$ cat src/rtl/sprite_rom_arbiter_if.sv
// Bundle between the two fighter draw units, the shared sprite colour mapper and the arbiter.
// The slave modport is the arbiter's view; the master modport is the requester/mapper side.
interface sprite_rom_arbiter_if #(
  parameter int ADDR_W = 19
);
  logic              req0;
  logic [ADDR_W-1:0] addr0;
  logic              gnt0;
  logic              req1;
  logic [ADDR_W-1:0] addr1;
  logic              gnt1;
  logic [ADDR_W-1:0] rom_addr;
  logic [7:0]        map_red;
  logic [7:0]        map_green;
  logic [7:0]        map_blue;
  logic              map_zero;
  logic              rd_valid0;
  logic              rd_valid1;
  logic [7:0]        rd_red;
  logic [7:0]        rd_green;
  logic [7:0]        rd_blue;
  logic              rd_zero;
  logic              busy;

  modport slave (
    input  req0, addr0, req1, addr1,
    input  map_red, map_green, map_blue, map_zero,
    output gnt0, gnt1, rom_addr,
    output rd_valid0, rd_valid1, rd_red, rd_green, rd_blue, rd_zero, busy
  );

  modport master (
    output req0, addr0, req1, addr1,
    output map_red, map_green, map_blue, map_zero,
    input  gnt0, gnt1, rom_addr,
    input  rd_valid0, rd_valid1, rd_red, rd_green, rd_blue, rd_zero, busy
  );
endinterface

$ cat src/rtl/sprite_rom_arbiter.sv
// Round-robin sharing of one sprite colour-mapper read port between two draw units,
// with a tag pipe that routes each mapper result back to the requester that issued it.
module sprite_rom_arbiter #(
  parameter int ADDR_W  = 19,
  parameter int LATENCY = 2
) (
  input  logic                 Clk,
  input  logic                 Reset_n,
  sprite_rom_arbiter_if.slave  bus
);
  // rom_addr is itself a register, so the mapper output is valid LATENCY clocks after
  // the accept edge and is captured one edge later: the tag pipe needs LATENCY+1 stages.
  localparam int DEPTH = LATENCY + 1;

  logic              gnt0;
  logic              gnt1;
  logic              last_gnt_q,  last_gnt_d;
  logic [ADDR_W-1:0] rom_addr_q,  rom_addr_d;
  logic [DEPTH-1:0]  tag_vld_q,   tag_vld_d;
  logic [DEPTH-1:0]  tag_own_q,   tag_own_d;
  logic              rd_valid0_q, rd_valid0_d;
  logic              rd_valid1_q, rd_valid1_d;
  logic [7:0]        rd_red_q,    rd_red_d;
  logic [7:0]        rd_green_q,  rd_green_d;
  logic [7:0]        rd_blue_q,   rd_blue_d;
  logic              rd_zero_q,   rd_zero_d;

  // On a tie the requester that did not win last time gets the port.
  always_comb begin
    gnt0 = Reset_n & bus.req0 & (~bus.req1 | last_gnt_q);
    gnt1 = Reset_n & bus.req1 & (~bus.req0 | ~last_gnt_q);
  end

  always_comb begin
    last_gnt_d  = last_gnt_q;
    rom_addr_d  = rom_addr_q;
    rd_red_d    = rd_red_q;
    rd_green_d  = rd_green_q;
    rd_blue_d   = rd_blue_q;
    rd_zero_d   = rd_zero_q;
    rd_valid0_d = 1'b0;
    rd_valid1_d = 1'b0;

    if (gnt0) begin
      rom_addr_d = bus.addr0;
      last_gnt_d = 1'b0;
    end else if (gnt1) begin
      rom_addr_d = bus.addr1;
      last_gnt_d = 1'b1;
    end

    tag_vld_d = {tag_vld_q[DEPTH-2:0], gnt0 | gnt1};
    tag_own_d = {tag_own_q[DEPTH-2:0], gnt1};

    if (tag_vld_q[DEPTH-1]) begin
      rd_red_d    = bus.map_red;
      rd_green_d  = bus.map_green;
      rd_blue_d   = bus.map_blue;
      rd_zero_d   = bus.map_zero;
      rd_valid0_d = ~tag_own_q[DEPTH-1];
      rd_valid1_d = tag_own_q[DEPTH-1];
    end
  end

  always_ff @(posedge Clk) begin
    if (!Reset_n) begin
      last_gnt_q  <= 1'b1;
      rom_addr_q  <= '0;
      tag_vld_q   <= '0;
      tag_own_q   <= '0;
      rd_valid0_q <= 1'b0;
      rd_valid1_q <= 1'b0;
      rd_red_q    <= '0;
      rd_green_q  <= '0;
      rd_blue_q   <= '0;
      rd_zero_q   <= 1'b0;
    end else begin
      last_gnt_q  <= last_gnt_d;
      rom_addr_q  <= rom_addr_d;
      tag_vld_q   <= tag_vld_d;
      tag_own_q   <= tag_own_d;
      rd_valid0_q <= rd_valid0_d;
      rd_valid1_q <= rd_valid1_d;
      rd_red_q    <= rd_red_d;
      rd_green_q  <= rd_green_d;
      rd_blue_q   <= rd_blue_d;
      rd_zero_q   <= rd_zero_d;
    end
  end

  assign bus.gnt0      = gnt0;
  assign bus.gnt1      = gnt1;
  assign bus.rom_addr  = rom_addr_q;
  assign bus.rd_valid0 = rd_valid0_q;
  assign bus.rd_valid1 = rd_valid1_q;
  assign bus.rd_red    = rd_red_q;
  assign bus.rd_green  = rd_green_q;
  assign bus.rd_blue   = rd_blue_q;
  assign bus.rd_zero   = rd_zero_q;
  assign bus.busy      = |tag_vld_q;
endmodule
$ cat src/flat_wrapper.sv
// flat-port wrapper written by rule: the top's interface ports become plain ports
module sprite_rom_arbiter_flat 
#(
  parameter int ADDR_W  = 19,
  parameter int LATENCY = 2
)
  (Clk, Reset_n, bus_req0, bus_addr0, bus_req1, bus_addr1, bus_map_red, bus_map_green, bus_map_blue, bus_map_zero, bus_gnt0, bus_gnt1, bus_rom_addr, bus_rd_valid0, bus_rd_valid1, bus_rd_red, bus_rd_green, bus_rd_blue, bus_rd_zero, bus_busy);
  sprite_rom_arbiter_if #(.ADDR_W(ADDR_W)) bus_i ();
  input  logic Clk;
  input  logic Reset_n;
  input wire logic [$bits(bus_i.req0)-1:0] bus_req0;
  input wire logic [$bits(bus_i.addr0)-1:0] bus_addr0;
  input wire logic [$bits(bus_i.req1)-1:0] bus_req1;
  input wire logic [$bits(bus_i.addr1)-1:0] bus_addr1;
  input wire logic [$bits(bus_i.map_red)-1:0] bus_map_red;
  input wire logic [$bits(bus_i.map_green)-1:0] bus_map_green;
  input wire logic [$bits(bus_i.map_blue)-1:0] bus_map_blue;
  input wire logic [$bits(bus_i.map_zero)-1:0] bus_map_zero;
  output wire logic [$bits(bus_i.gnt0)-1:0] bus_gnt0;
  output wire logic [$bits(bus_i.gnt1)-1:0] bus_gnt1;
  output wire logic [$bits(bus_i.rom_addr)-1:0] bus_rom_addr;
  output wire logic [$bits(bus_i.rd_valid0)-1:0] bus_rd_valid0;
  output wire logic [$bits(bus_i.rd_valid1)-1:0] bus_rd_valid1;
  output wire logic [$bits(bus_i.rd_red)-1:0] bus_rd_red;
  output wire logic [$bits(bus_i.rd_green)-1:0] bus_rd_green;
  output wire logic [$bits(bus_i.rd_blue)-1:0] bus_rd_blue;
  output wire logic [$bits(bus_i.rd_zero)-1:0] bus_rd_zero;
  output wire logic [$bits(bus_i.busy)-1:0] bus_busy;
  assign bus_i.req0 = bus_req0;
  assign bus_i.addr0 = bus_addr0;
  assign bus_i.req1 = bus_req1;
  assign bus_i.addr1 = bus_addr1;
  assign bus_i.map_red = bus_map_red;
  assign bus_i.map_green = bus_map_green;
  assign bus_i.map_blue = bus_map_blue;
  assign bus_i.map_zero = bus_map_zero;
  assign bus_gnt0 = bus_i.gnt0;
  assign bus_gnt1 = bus_i.gnt1;
  assign bus_rom_addr = bus_i.rom_addr;
  assign bus_rd_valid0 = bus_i.rd_valid0;
  assign bus_rd_valid1 = bus_i.rd_valid1;
  assign bus_rd_red = bus_i.rd_red;
  assign bus_rd_green = bus_i.rd_green;
  assign bus_rd_blue = bus_i.rd_blue;
  assign bus_rd_zero = bus_i.rd_zero;
  assign bus_busy = bus_i.busy;
  sprite_rom_arbiter #(.ADDR_W(ADDR_W), .LATENCY(LATENCY)) u_core (.Clk(Clk), .Reset_n(Reset_n), .bus(bus_i));
endmodule
$ cat config.mk
export PLATFORM = asap7
export DESIGN_NAME = sprite_rom_arbiter_flat
export DESIGN_NICKNAME = d
export VERILOG_FILES = /design/src/rtl/sprite_rom_arbiter_if.sv /design/src/rtl/sprite_rom_arbiter.sv /design/src/flat_wrapper.sv
export SDC_FILE = /design/constraint.sdc
export NUM_CORES = 1
export LEC_CHECK = 0
export BUFFER_PORTS_ARGS = -buffer_cell BUFx2_ASAP7_75t_R
export CAP_MARGIN = 20
export CORE_UTILIZATION = 48
export CORNER = TC
export CTS_CLUSTER_DIAMETER = 50
export DETAILED_ROUTE_END_ITERATION = 16
export PLACE_DENSITY = 0.8
export SLEW_MARGIN = 20
export SYNTH_ARGS = -nofsm -noshare
export SYNTH_HDL_FRONTEND = slang
export SYNTH_SLANG_ARGS = --single-unit
$ cat constraint.sdc
# times in ps, capacitances in fF
create_clock -name Clk -period 260 [get_ports Clk]
set_clock_uncertainty 10 [all_clocks]
set_input_delay 26 -clock Clk [delete_from_list [all_inputs] [get_ports Clk]]
set_output_delay 26 -clock Clk [all_outputs]
set_load 2 [all_outputs]
After elaboration in Yosys (flattened, before gate mapping)
Index checks and enable logic that the tools add are counted.

Muxes and demuxes: 4. Bitwise operators: 11. Reduce and logical (&&, ||, !) cells: 3.

Operators with widths (number): two-way mux 19 bit (2); bitwise AND 1 bit (4); NOT 1 bit (4); bitwise OR 1 bit (3); OR reduction 3 bit (1); two-way mux 1 bit (2); AND reduction 2 bit (1); nonzero test 2 bit (1).

Register bits: 53. Output and inout bits: 49.

Depth between registers and ports, before layout
Gate-level depths: netlist (run 1).

Depth after elaboration: 5. Depth in mapped cells: 5. Depth with buffers taken out: 3.

Worst setup path before layout (run 1)
OpenSTA, ideal clock, no wires.

Kind: register -> register. Start: reg u_core.last_gnt_q. End: reg u_core.rom_addr_q[0] (netlist: u_core.bus.rom_addr[0]). Setup time: 20.3 ps. Data arrival time: 167.0 ps. Data required time: 229.7 ps. Slack: 62.7 ps. Cell stages (with the launch flop): 5. Path buffers: 1. Clock period less this slack: 197.3 ps. Cells stage by stage: DFFHQNx1 -> NAND2x1 -> BUFx2 -> AND3x1 -> AO221x2.

Word-level cells in the longest chain between the ends: 4.

RTL lines: start: declaration (RTL line sprite_rom_arbiter.sv:17) `logic last_gnt_q, last_gnt_d;`; start signal: assignment (RTL line sprite_rom_arbiter.sv:78) `last_gnt_q <= last_gnt_d;`; NOT 1 bit (RTL line sprite_rom_arbiter.sv:31) `gnt1 = Reset_n & bus.req1 & (~bus.req0 | ~last_gnt_q);`; bitwise OR 1 bit (RTL line sprite_rom_arbiter.sv:31); bitwise AND 1 bit (RTL line sprite_rom_arbiter.sv:31); nonzero test 2 bit (no source line); end signal: assignment (RTL line sprite_rom_arbiter.sv:79) `rom_addr_q <= rom_addr_d;`; end: declaration (RTL line sprite_rom_arbiter.sv:18) `logic [ADDR_W-1:0] rom_addr_q, rom_addr_d;`.

Parallel ways exist; a longest one is shown, timed or not. A chain may end at the register's enable or synchronous reset.

Worst setup path after layout (run 1)
Start: reg u_core.last_gnt_q. End: out bus_gnt0.

Word-level cells in the longest chain between the ends: 2.

RTL lines: bitwise OR 1 bit (RTL line sprite_rom_arbiter.sv:30) `gnt0 = Reset_n & bus.req0 & (~bus.req1 | last_gnt_q);`; bitwise AND 1 bit (RTL line sprite_rom_arbiter.sv:30); end: declaration (RTL line flat_wrapper.sv:19) `output wire logic [$bits(bus_i.gnt0)-1:0] bus_gnt0;`.

No other way between the ends.

==> run summary, run 1 <==
The die width was 10.2 microns; the total routed wirelength was 754 microns. After the first detailed-routing iteration, the DRC count stood at 97. The cell family contributing the most delay on the critical path is flip-flops. The worst setup path is captured at an output port. The total of flip-flops plus latches after synthesis is 53, and the clock-pin slew on the worst setup and hold paths is 45 ps.

The logs give 17 for the unique cell type count in the Yosys netlist and 49.0% for the initial core utilization. Via count of the first global-routing pass: 2751. The logic depth of the worst setup path including buffers is 4, and the wire length of the first global-routing pass is 1200 microns. The actual slew at the worst max-slew pin is 86.0 ps. The site row count came out at 30.

CTS placed an instance of BUFx2 at the clock tree root. The tools report the final number of hold-violating endpoints as 0. The run gives 124 uW as the switching component of the power. End of the critical path: bus_gnt0. Dividing the detail-routed via count by the number of cells gives 5.92. Most common cell after layout, fill and taps aside: BUFx2. For this run, the number of standard cells in the final layout without fillers is 461. Including well taps, the total number of placed cells is 410. The logs give 0.536 for the final weighted congestion of routability-driven global placement and 17.5% for the M2 track demand over resource. The top cell types in the final layout, fill and taps aside, are BUFx2 (163), DFFHQNx1 (53), INVx1 (51), AND3x1 (41), OA211x2 (28). STA classifies the critical path startpoint as a register. Relative to the synthesized area, the layout overhead comes to 39.6%. Number of filler instances in the final layout: 356. At the end of the flow, the number of nets in the layout was 468. The leakage power total was 41.3 nW.

The run finished with clean final reports. Counting cells, the worst reg-to-reg path comes to 5. The final total power is 475 uW. Global routing consumed, on the M4 layer, 4.85% of the routing resources.

Most frequent cell on the critical path: NAND2x2. By area the synthesized netlist is led by DFFHQNx1 (47%), AND3x1 (11%), OA211x2 (10%). In this run, the clock network consumes 21.1% of the power. The critical path starts at u_core.last_gnt_q. The internal power of the cells totals 351 uW. Of the cells placed in the final design, the portion with a size suffix greater than 1 is 62.6%.

The worst pin sits at a relative slew slack of 73.1%. The buffering stage count on the worst path with inverters included is 2, and the final global-route overflow total is 0. Summed over all nets, the half-perimeter wirelength after detailed placement is 540 microns.

The overall fraction of global-route tracks in use came out at 9.06%. The tools report the placeable core region as 66.5 sq um. Global routing consumed, on the M3 layer, 18.2% of the routing resources. The run gives 2 as the number of H-tree levels. Net switching is 26.1% of the power.

After detailed routing, the average wire length per cell comes to 1.64 microns. The tools report the instance count of the mapped netlist as 248. The I/O pin count is 116.

The logs give 5 for the total clock buffers created by CTS and 57 ps for the source-to-sink clock delay at the later pin of the worst-skew pair. Count of final max-slew check failures: 0. The number of antenna-violating nets in the routed design is 0. Worst hold path class: primary input to register. The number of detailed-route iterations in the first pass was 4; the count of port buffers added during placement was 115. The post-route clock period utilization works out to 93.8%. Power density over the cells: 10400 nW/um^2. The cell with the largest stage delay on the worst path is DFFHQNx1. Total inserted antenna cells: 0.

The logs give 4100 MHz for the upper clock frequency limit and 315 for the number of nets produced by synthesis. Pin count of the biggest net entering global routing: 28. Counting every sink on the clock net gives 53. After synthesis, the largest area contributor takes up 47.4% of total cell area. Setup repair after global routing left no endpoint under its margin.

Max-cap violations in this run came to 0. The most utilized layer in the global route result is M3. Of the total power, registers draw 55.4%. The clock passes through at most 2 buffers. VDD sags by at most 3.11 mV. The data arrival time of the worst path was 208 ps. In this run the critical register-to-register path is captured at u_core.bus.rom_addr[17].

A synthesized cell averages 0.131 sq um. The maximum net fanout on the critical path is 4. The critical path goes through NAND2x2 > NAND2x2 > INVx1 > BUFx2. Measured along the y axis, the die boundary spans 10.2 microns. The number of warning messages in the yosys log is 1, and the part of the total power dissipated in combinational logic is 23.5%. The delay contributed by the slowest stage of the critical path works out to 74 ps. The category of the most critical setup path was register to output port.

TritonCTS built the clock tree. For the area of the die, the log shows 105 sq um. The logs give 2731 for the via count of the routed design and 31 ps for the slack of the worst reg-to-reg path. Setup violations remaining at the end of the flow were counted as 0. The cell area after technology mapping is 32.6 sq um.

For this run, design rule violations remaining after detail routing come to 0. Adding up every negative setup slack in the final design gives 0 ps. The post-layout minimum cycle time was 244 ps. The startpoint of the worst register-to-register path is u_core.last_gnt_q.

For the worst setup path, the data required time is 224 ps. Post-synthesis sequential area ratio: 47.4%. The biggest area contributor in the post-synthesis netlist is DFFHQNx1.
==> sequential cells by signal, summed over array words and instances (netlist names) <==
signal                count
u_core.bus.rd_green       8
u_core.tag_own_q          3
u_core.tag_vld_q          3
u_core.bus.rd_red         8
u_core.last_gnt_q         1
u_core.bus.rd_blue        8
u_core.bus.rd_valid0      1
u_core.bus.rom_addr      19
u_core.bus.rd_valid1      1
u_core.bus.rd_zero        1
==> worst reg2reg max path: cells and delay by family, from the launching register on <==
kind / cells / stage delay [ps]
buf+inv: 2 / 53
simple gates: 2 / 58
flops: 1 / 74
compound gates: 1 / 23
==> cells by family after synthesis <==
| kind of cell | synth area share (%) |
|---|---|
| buffers and inverters | 12.2 |
| DFF | 47.4 |
| and+or+nand+nor | 20.9 |
| AOI/OAI and AO/OA | 19.4 |
==> stage by stage <==
step	cell area [sq um]	utilization, %	hold WS (ps)	setup WS (ps)
2_1_floorplan	32.6	-	22.5	62.7
3_3_place_gp	41.6	62.6	38.9	35.7
3_5_place_dp	41.6	62.6	39.0	34.0
4_1_cts	45.3	68.1	0.390	2.60
5_1_grt	45.5	68.4	3.37	7.93
6_report	45.5	68.4	7.22	16.2
==> synth_stat cells, drive strengths merged <==
| master | n |
|---|---|
| AND3 | 41 |
| OA211 | 28 |
| NAND2 | 2 |
| AND2 | 2 |
| AO221 | 19 |
| BUF | 19 |
| DFFHQN | 53 |
| OR2 | 26 |
| INV | 53 |
| NOR2 | 5 |
==> area by class of cell <==
cell class                 count  area (sq um)  area share (%)
clock buffer                   7         0.554            1.22
inverter                      53          2.36            5.20
multi-input combinational    124          13.3            29.2
sequential                    53          15.5            34.0
tap                           60          1.75            3.85
timing repair buffer         164          12.1            26.5
==> per-layer routing <==
layer | wire, microns | vias to the layer above
M7 | 0 | -
M6 | 0 | 0
M5 | 58 | 0
M4 | 93 | 70
M3 | 356 | 174
M2 | 245 | 1356
M1 | - | 1131
==> repair_timing <==
item	4_1_cts	5_1_grt
endpoints found under the setup margin	1	1
setup buffers	0	1
hold endpoints to repair	23	1
hold buffers	41	1
cloned	1	0
resized for setup	1	0
pin swaps	1	2
==> worst min path at each step <==
stage | from | to | slack [ps] | cells past startpoint
2_1_floorplan | Reset_n | u_core.tag_own_q[1] | 22 | 2
3_3_place_gp | u_core.tag_own_q[1] | u_core.tag_own_q[2] | 39 | 1
3_5_place_dp | u_core.tag_own_q[1] | u_core.tag_own_q[2] | 39 | 1
4_1_cts | bus_req0 | u_core.last_gnt_q | 0.4 | 4
5_1_grt | bus_map_red[4] | u_core.bus.rd_red[4] | 3 | 3
6_report | bus_map_red[4] | u_core.bus.rd_red[4] | 7 | 3
==> power groups by stage <==
stage	sequential [mW]	combinational (mW)	clock, mW
after floorplan	0.273	0.0602	0
after global placement	0.274	0.0953	0
after detailed placement	0.274	0.0961	0
after CTS	0.263	0.111	0.101
after global routing	0.264	0.117	0.107
final	0.263	0.112	0.100
Power figures use the tool's default switching activity.
==> inputs of run 2 (changes only) <==
--- a/config.mk
+++ b/config.mk
@@ -11,6 +11,7 @@
 export CORNER = TC
 export CTS_CLUSTER_DIAMETER = 50
 export DETAILED_ROUTE_END_ITERATION = 16
+export HOLD_SLACK_MARGIN = 6.0
 export PLACE_DENSITY = 0.8
 export SLEW_MARGIN = 20
 export SYNTH_ARGS = -nofsm -noshare
==> constraint.sdc (replaced) <==
# times in ps, capacitances in fF
create_clock -name Clk -period 260 [get_ports Clk]
set_clock_uncertainty 10 [all_clocks]
set_input_delay 26 -clock Clk [delete_from_list [all_inputs] [get_ports Clk]]
set_output_delay 26 -clock Clk [all_outputs]
set_load 1 [all_outputs]
==> run summary, run 2 (same netlist as run 1, synthesis figures left out) <==
After detailed routing, the total wire length is 776 microns. In the finished design, the share of the clock period the worst path needs comes to 94.5%. In the routed design, unresolved DRC markers number 0.

Clock-pin slew was measured on the worst setup and hold paths at 43 ps. For the final weighted congestion of routability-driven global placement, the log shows 0.534. The worst hold path terminates at u_core.bus.rd_red[3].

Launch point of the worst hold path: bus_map_red[3]. For the data required time of the critical path, the log shows 224 ps. The most frequent cell on the critical path is NAND2x2. The worst pin sits at a relative slew slack of 72.3%. STA classifies the critical path startpoint as a register.

The run gives 0 as the max-cap check violation count. In this run the critical register-to-register path is captured at u_core.bus.rom_addr[18]. In this run the worst path has a maximum fanout of 10. In this run the standard cell core region covers 66.5 sq um. The tools report the area of the die as 105 sq um. TritonCTS built the clock tree. The initialized floorplan defines 30 standard-cell rows.

Across every metal layer, demand over resource in global routing totals 9.21%. In this run the static leakage power is 42.5 nW. Leaving out fill and tap cells, the most frequent cells in the layout are BUFx2 (180), DFFHQNx1 (53), INVx1 (51), AND3x1 (41), OA211x2 (28). The die boundary height is 10.2 microns. The worst register-to-register path begins at u_core.last_gnt_q.

The die width is 10.2 microns, and the via count of the first global-routing pass is 2852. The initial core utilization is 49.0%. The logs give 516 microns for the detailed placer's ending HPWL and 4070 MHz for the upper clock frequency limit. The total inserted antenna cells was 0.

Entering global routing, the biggest net connects 33 pins. The post-route non-filler standard cell count was 478; the routed length per instance was 1.62 microns. The peak supply drop is 3.07 mV, and the via count of the routed design is 2854.

On the worst path, the slowest cell contributes a delay of 71 ps. In the routed layout, each cell is associated on average with a via count of 5.97. Leaving out fill and tap cells, the most frequent cell in the layout is BUFx2.

Setup violations remaining at the end of the flow were counted as 0. The count of port buffers added during placement is 115. The count of final max-slew check failures was 0. The run gives 53 as the number of clock sinks. 116 I/O pins were placed. After the first detailed-routing iteration, the DRC count stood at 107. The power density over the cells came out at 10100 nW/um^2. Post-layout minimum cycle time: 246 ps. In this run the worst hold path is classified as primary input to register.

STA puts the critical path data arrival time at 210 ps. For the wire length of the first global-routing pass, the log shows 1220 microns. For this design, the slowest cell found on the critical path is DFFHQNx1. Setup repair after global routing left no endpoint under its margin.

The accumulated negative setup slack is 0 ps, and the hold-critical path depth is 3. The critical path goes through NAND2x2 > NAND2x2 > INVx1 > BUFx2. Compared with the post-synthesis result, the final layout area differs by 43.6%.

The final total power is 474 uW. The critical path is of the register to output port type. Of the cells placed in the final design, the portion with a size suffix greater than 1 is 64.1%.

The number of placed instances, taps included, is 409. For the source-to-sink clock delay at the later pin of the worst-skew pair, the log shows 56 ps. The net count of the finished layout is 485. The number of flip-flops under the largest register name is 19, and the final number of hold-violating endpoints is 0. CTS placed an instance of BUFx2 at the clock tree root. The worst register-to-register path has a depth of 5.

The H-tree was split into 2 levels. In this run the remaining antenna-violating nets after routing total 0. Final global-route overflow total: 0. The first detailed-routing pass ran for 4 iterations. The run finished with clean final reports. The slack of the worst reg-to-reg path was 33 ps. The maximum buffer depth of the clock tree was 2. The pre-CTS setup slack was 37.5 ps; the actual slew at the worst max-slew pin was 88.7 ps. The total clock buffers created by CTS is 5. Once routing completed, OpenROAD measured the worst setup slack at 14.3 ps. STA classifies the critical path endpoint as an output port.
[run 2: cell count changes in the layout (fill, tap and decap cells not counted), sizes merged]
| cell | before | now |
|---|---|---|
| BUF | 171 | 188 |
[run 2: cell type report]
| type | instances | area, sq um |
|---|---|---|
| clock buffer | 7 | 0.554 |
| tap | 60 | 1.75 |
| timing repair buffer | 181 | 13.4 |
| inverter | 53 | 2.36 |
| fill | 338 | 19.7 |
| multi-input combinational | 124 | 13.3 |
| sequential | 53 | 15.5 |
[run 2: timing repair]
item	in CTS	in global routing
pin swaps	1	1
setup endpoints to repair	1	1
setup buffers	1	1
endpoints found under the hold margin	24	10
gates resized for setup	1	0
cloned	1	0
hold buffers	49	10
[run 2: worst max-delay path, delay by kind of cell, from the launching register on]
| kind | cells | cell delay (ps) |
|---|---|---|
| buffers and inverters | 2 | 36 |
| flip-flops | 1 | 71 |
| AND/OR/NAND/NOR | 2 | 45 |
[run 2: stage by stage]
step	hold slack, ps	cell area (sq um)	util [%]
floorplan	22.5	32.6	-
global placement	38.8	41.6	62.5
detailed placement	39.2	41.6	62.5
CTS	7.52	45.9	69.1
global route	6.00	46.8	70.3
finish	9.29	46.8	70.3
[run 2: worst max path at each step]
stage                 startpoint                       to  slack [ps]  cells past startpoint
6_report       u_core.last_gnt_q                 bus_gnt0          14                      4
5_1_grt        u_core.last_gnt_q                 bus_gnt0           5                      4
4_1_cts        u_core.last_gnt_q                 bus_gnt0           7                      4
3_5_place_dp   u_core.last_gnt_q  u_core.bus.rom_addr[15]          38                      4
3_3_place_gp   u_core.last_gnt_q  u_core.bus.rom_addr[10]          41                      4
2_1_floorplan  u_core.last_gnt_q   u_core.bus.rom_addr[0]          63                      4
[run 2: layer usage]
metal	vias to the layer above	track usage, %	wire length, microns
M5	0	3.88	57
M1	1165	-	-
M7	-	0	0
M2	1396	16.9	235
M4	76	5.17	106
M6	0	0	0
M3	217	19.1	376
[run 2: power by group]
| group | switching [mW] | internal, mW |
|---|---|---|
| sequential | 0.00525 | 0.258 |
| clock | 0.0697 | 0.0305 |
| combinational | 0.0445 | 0.0658 |
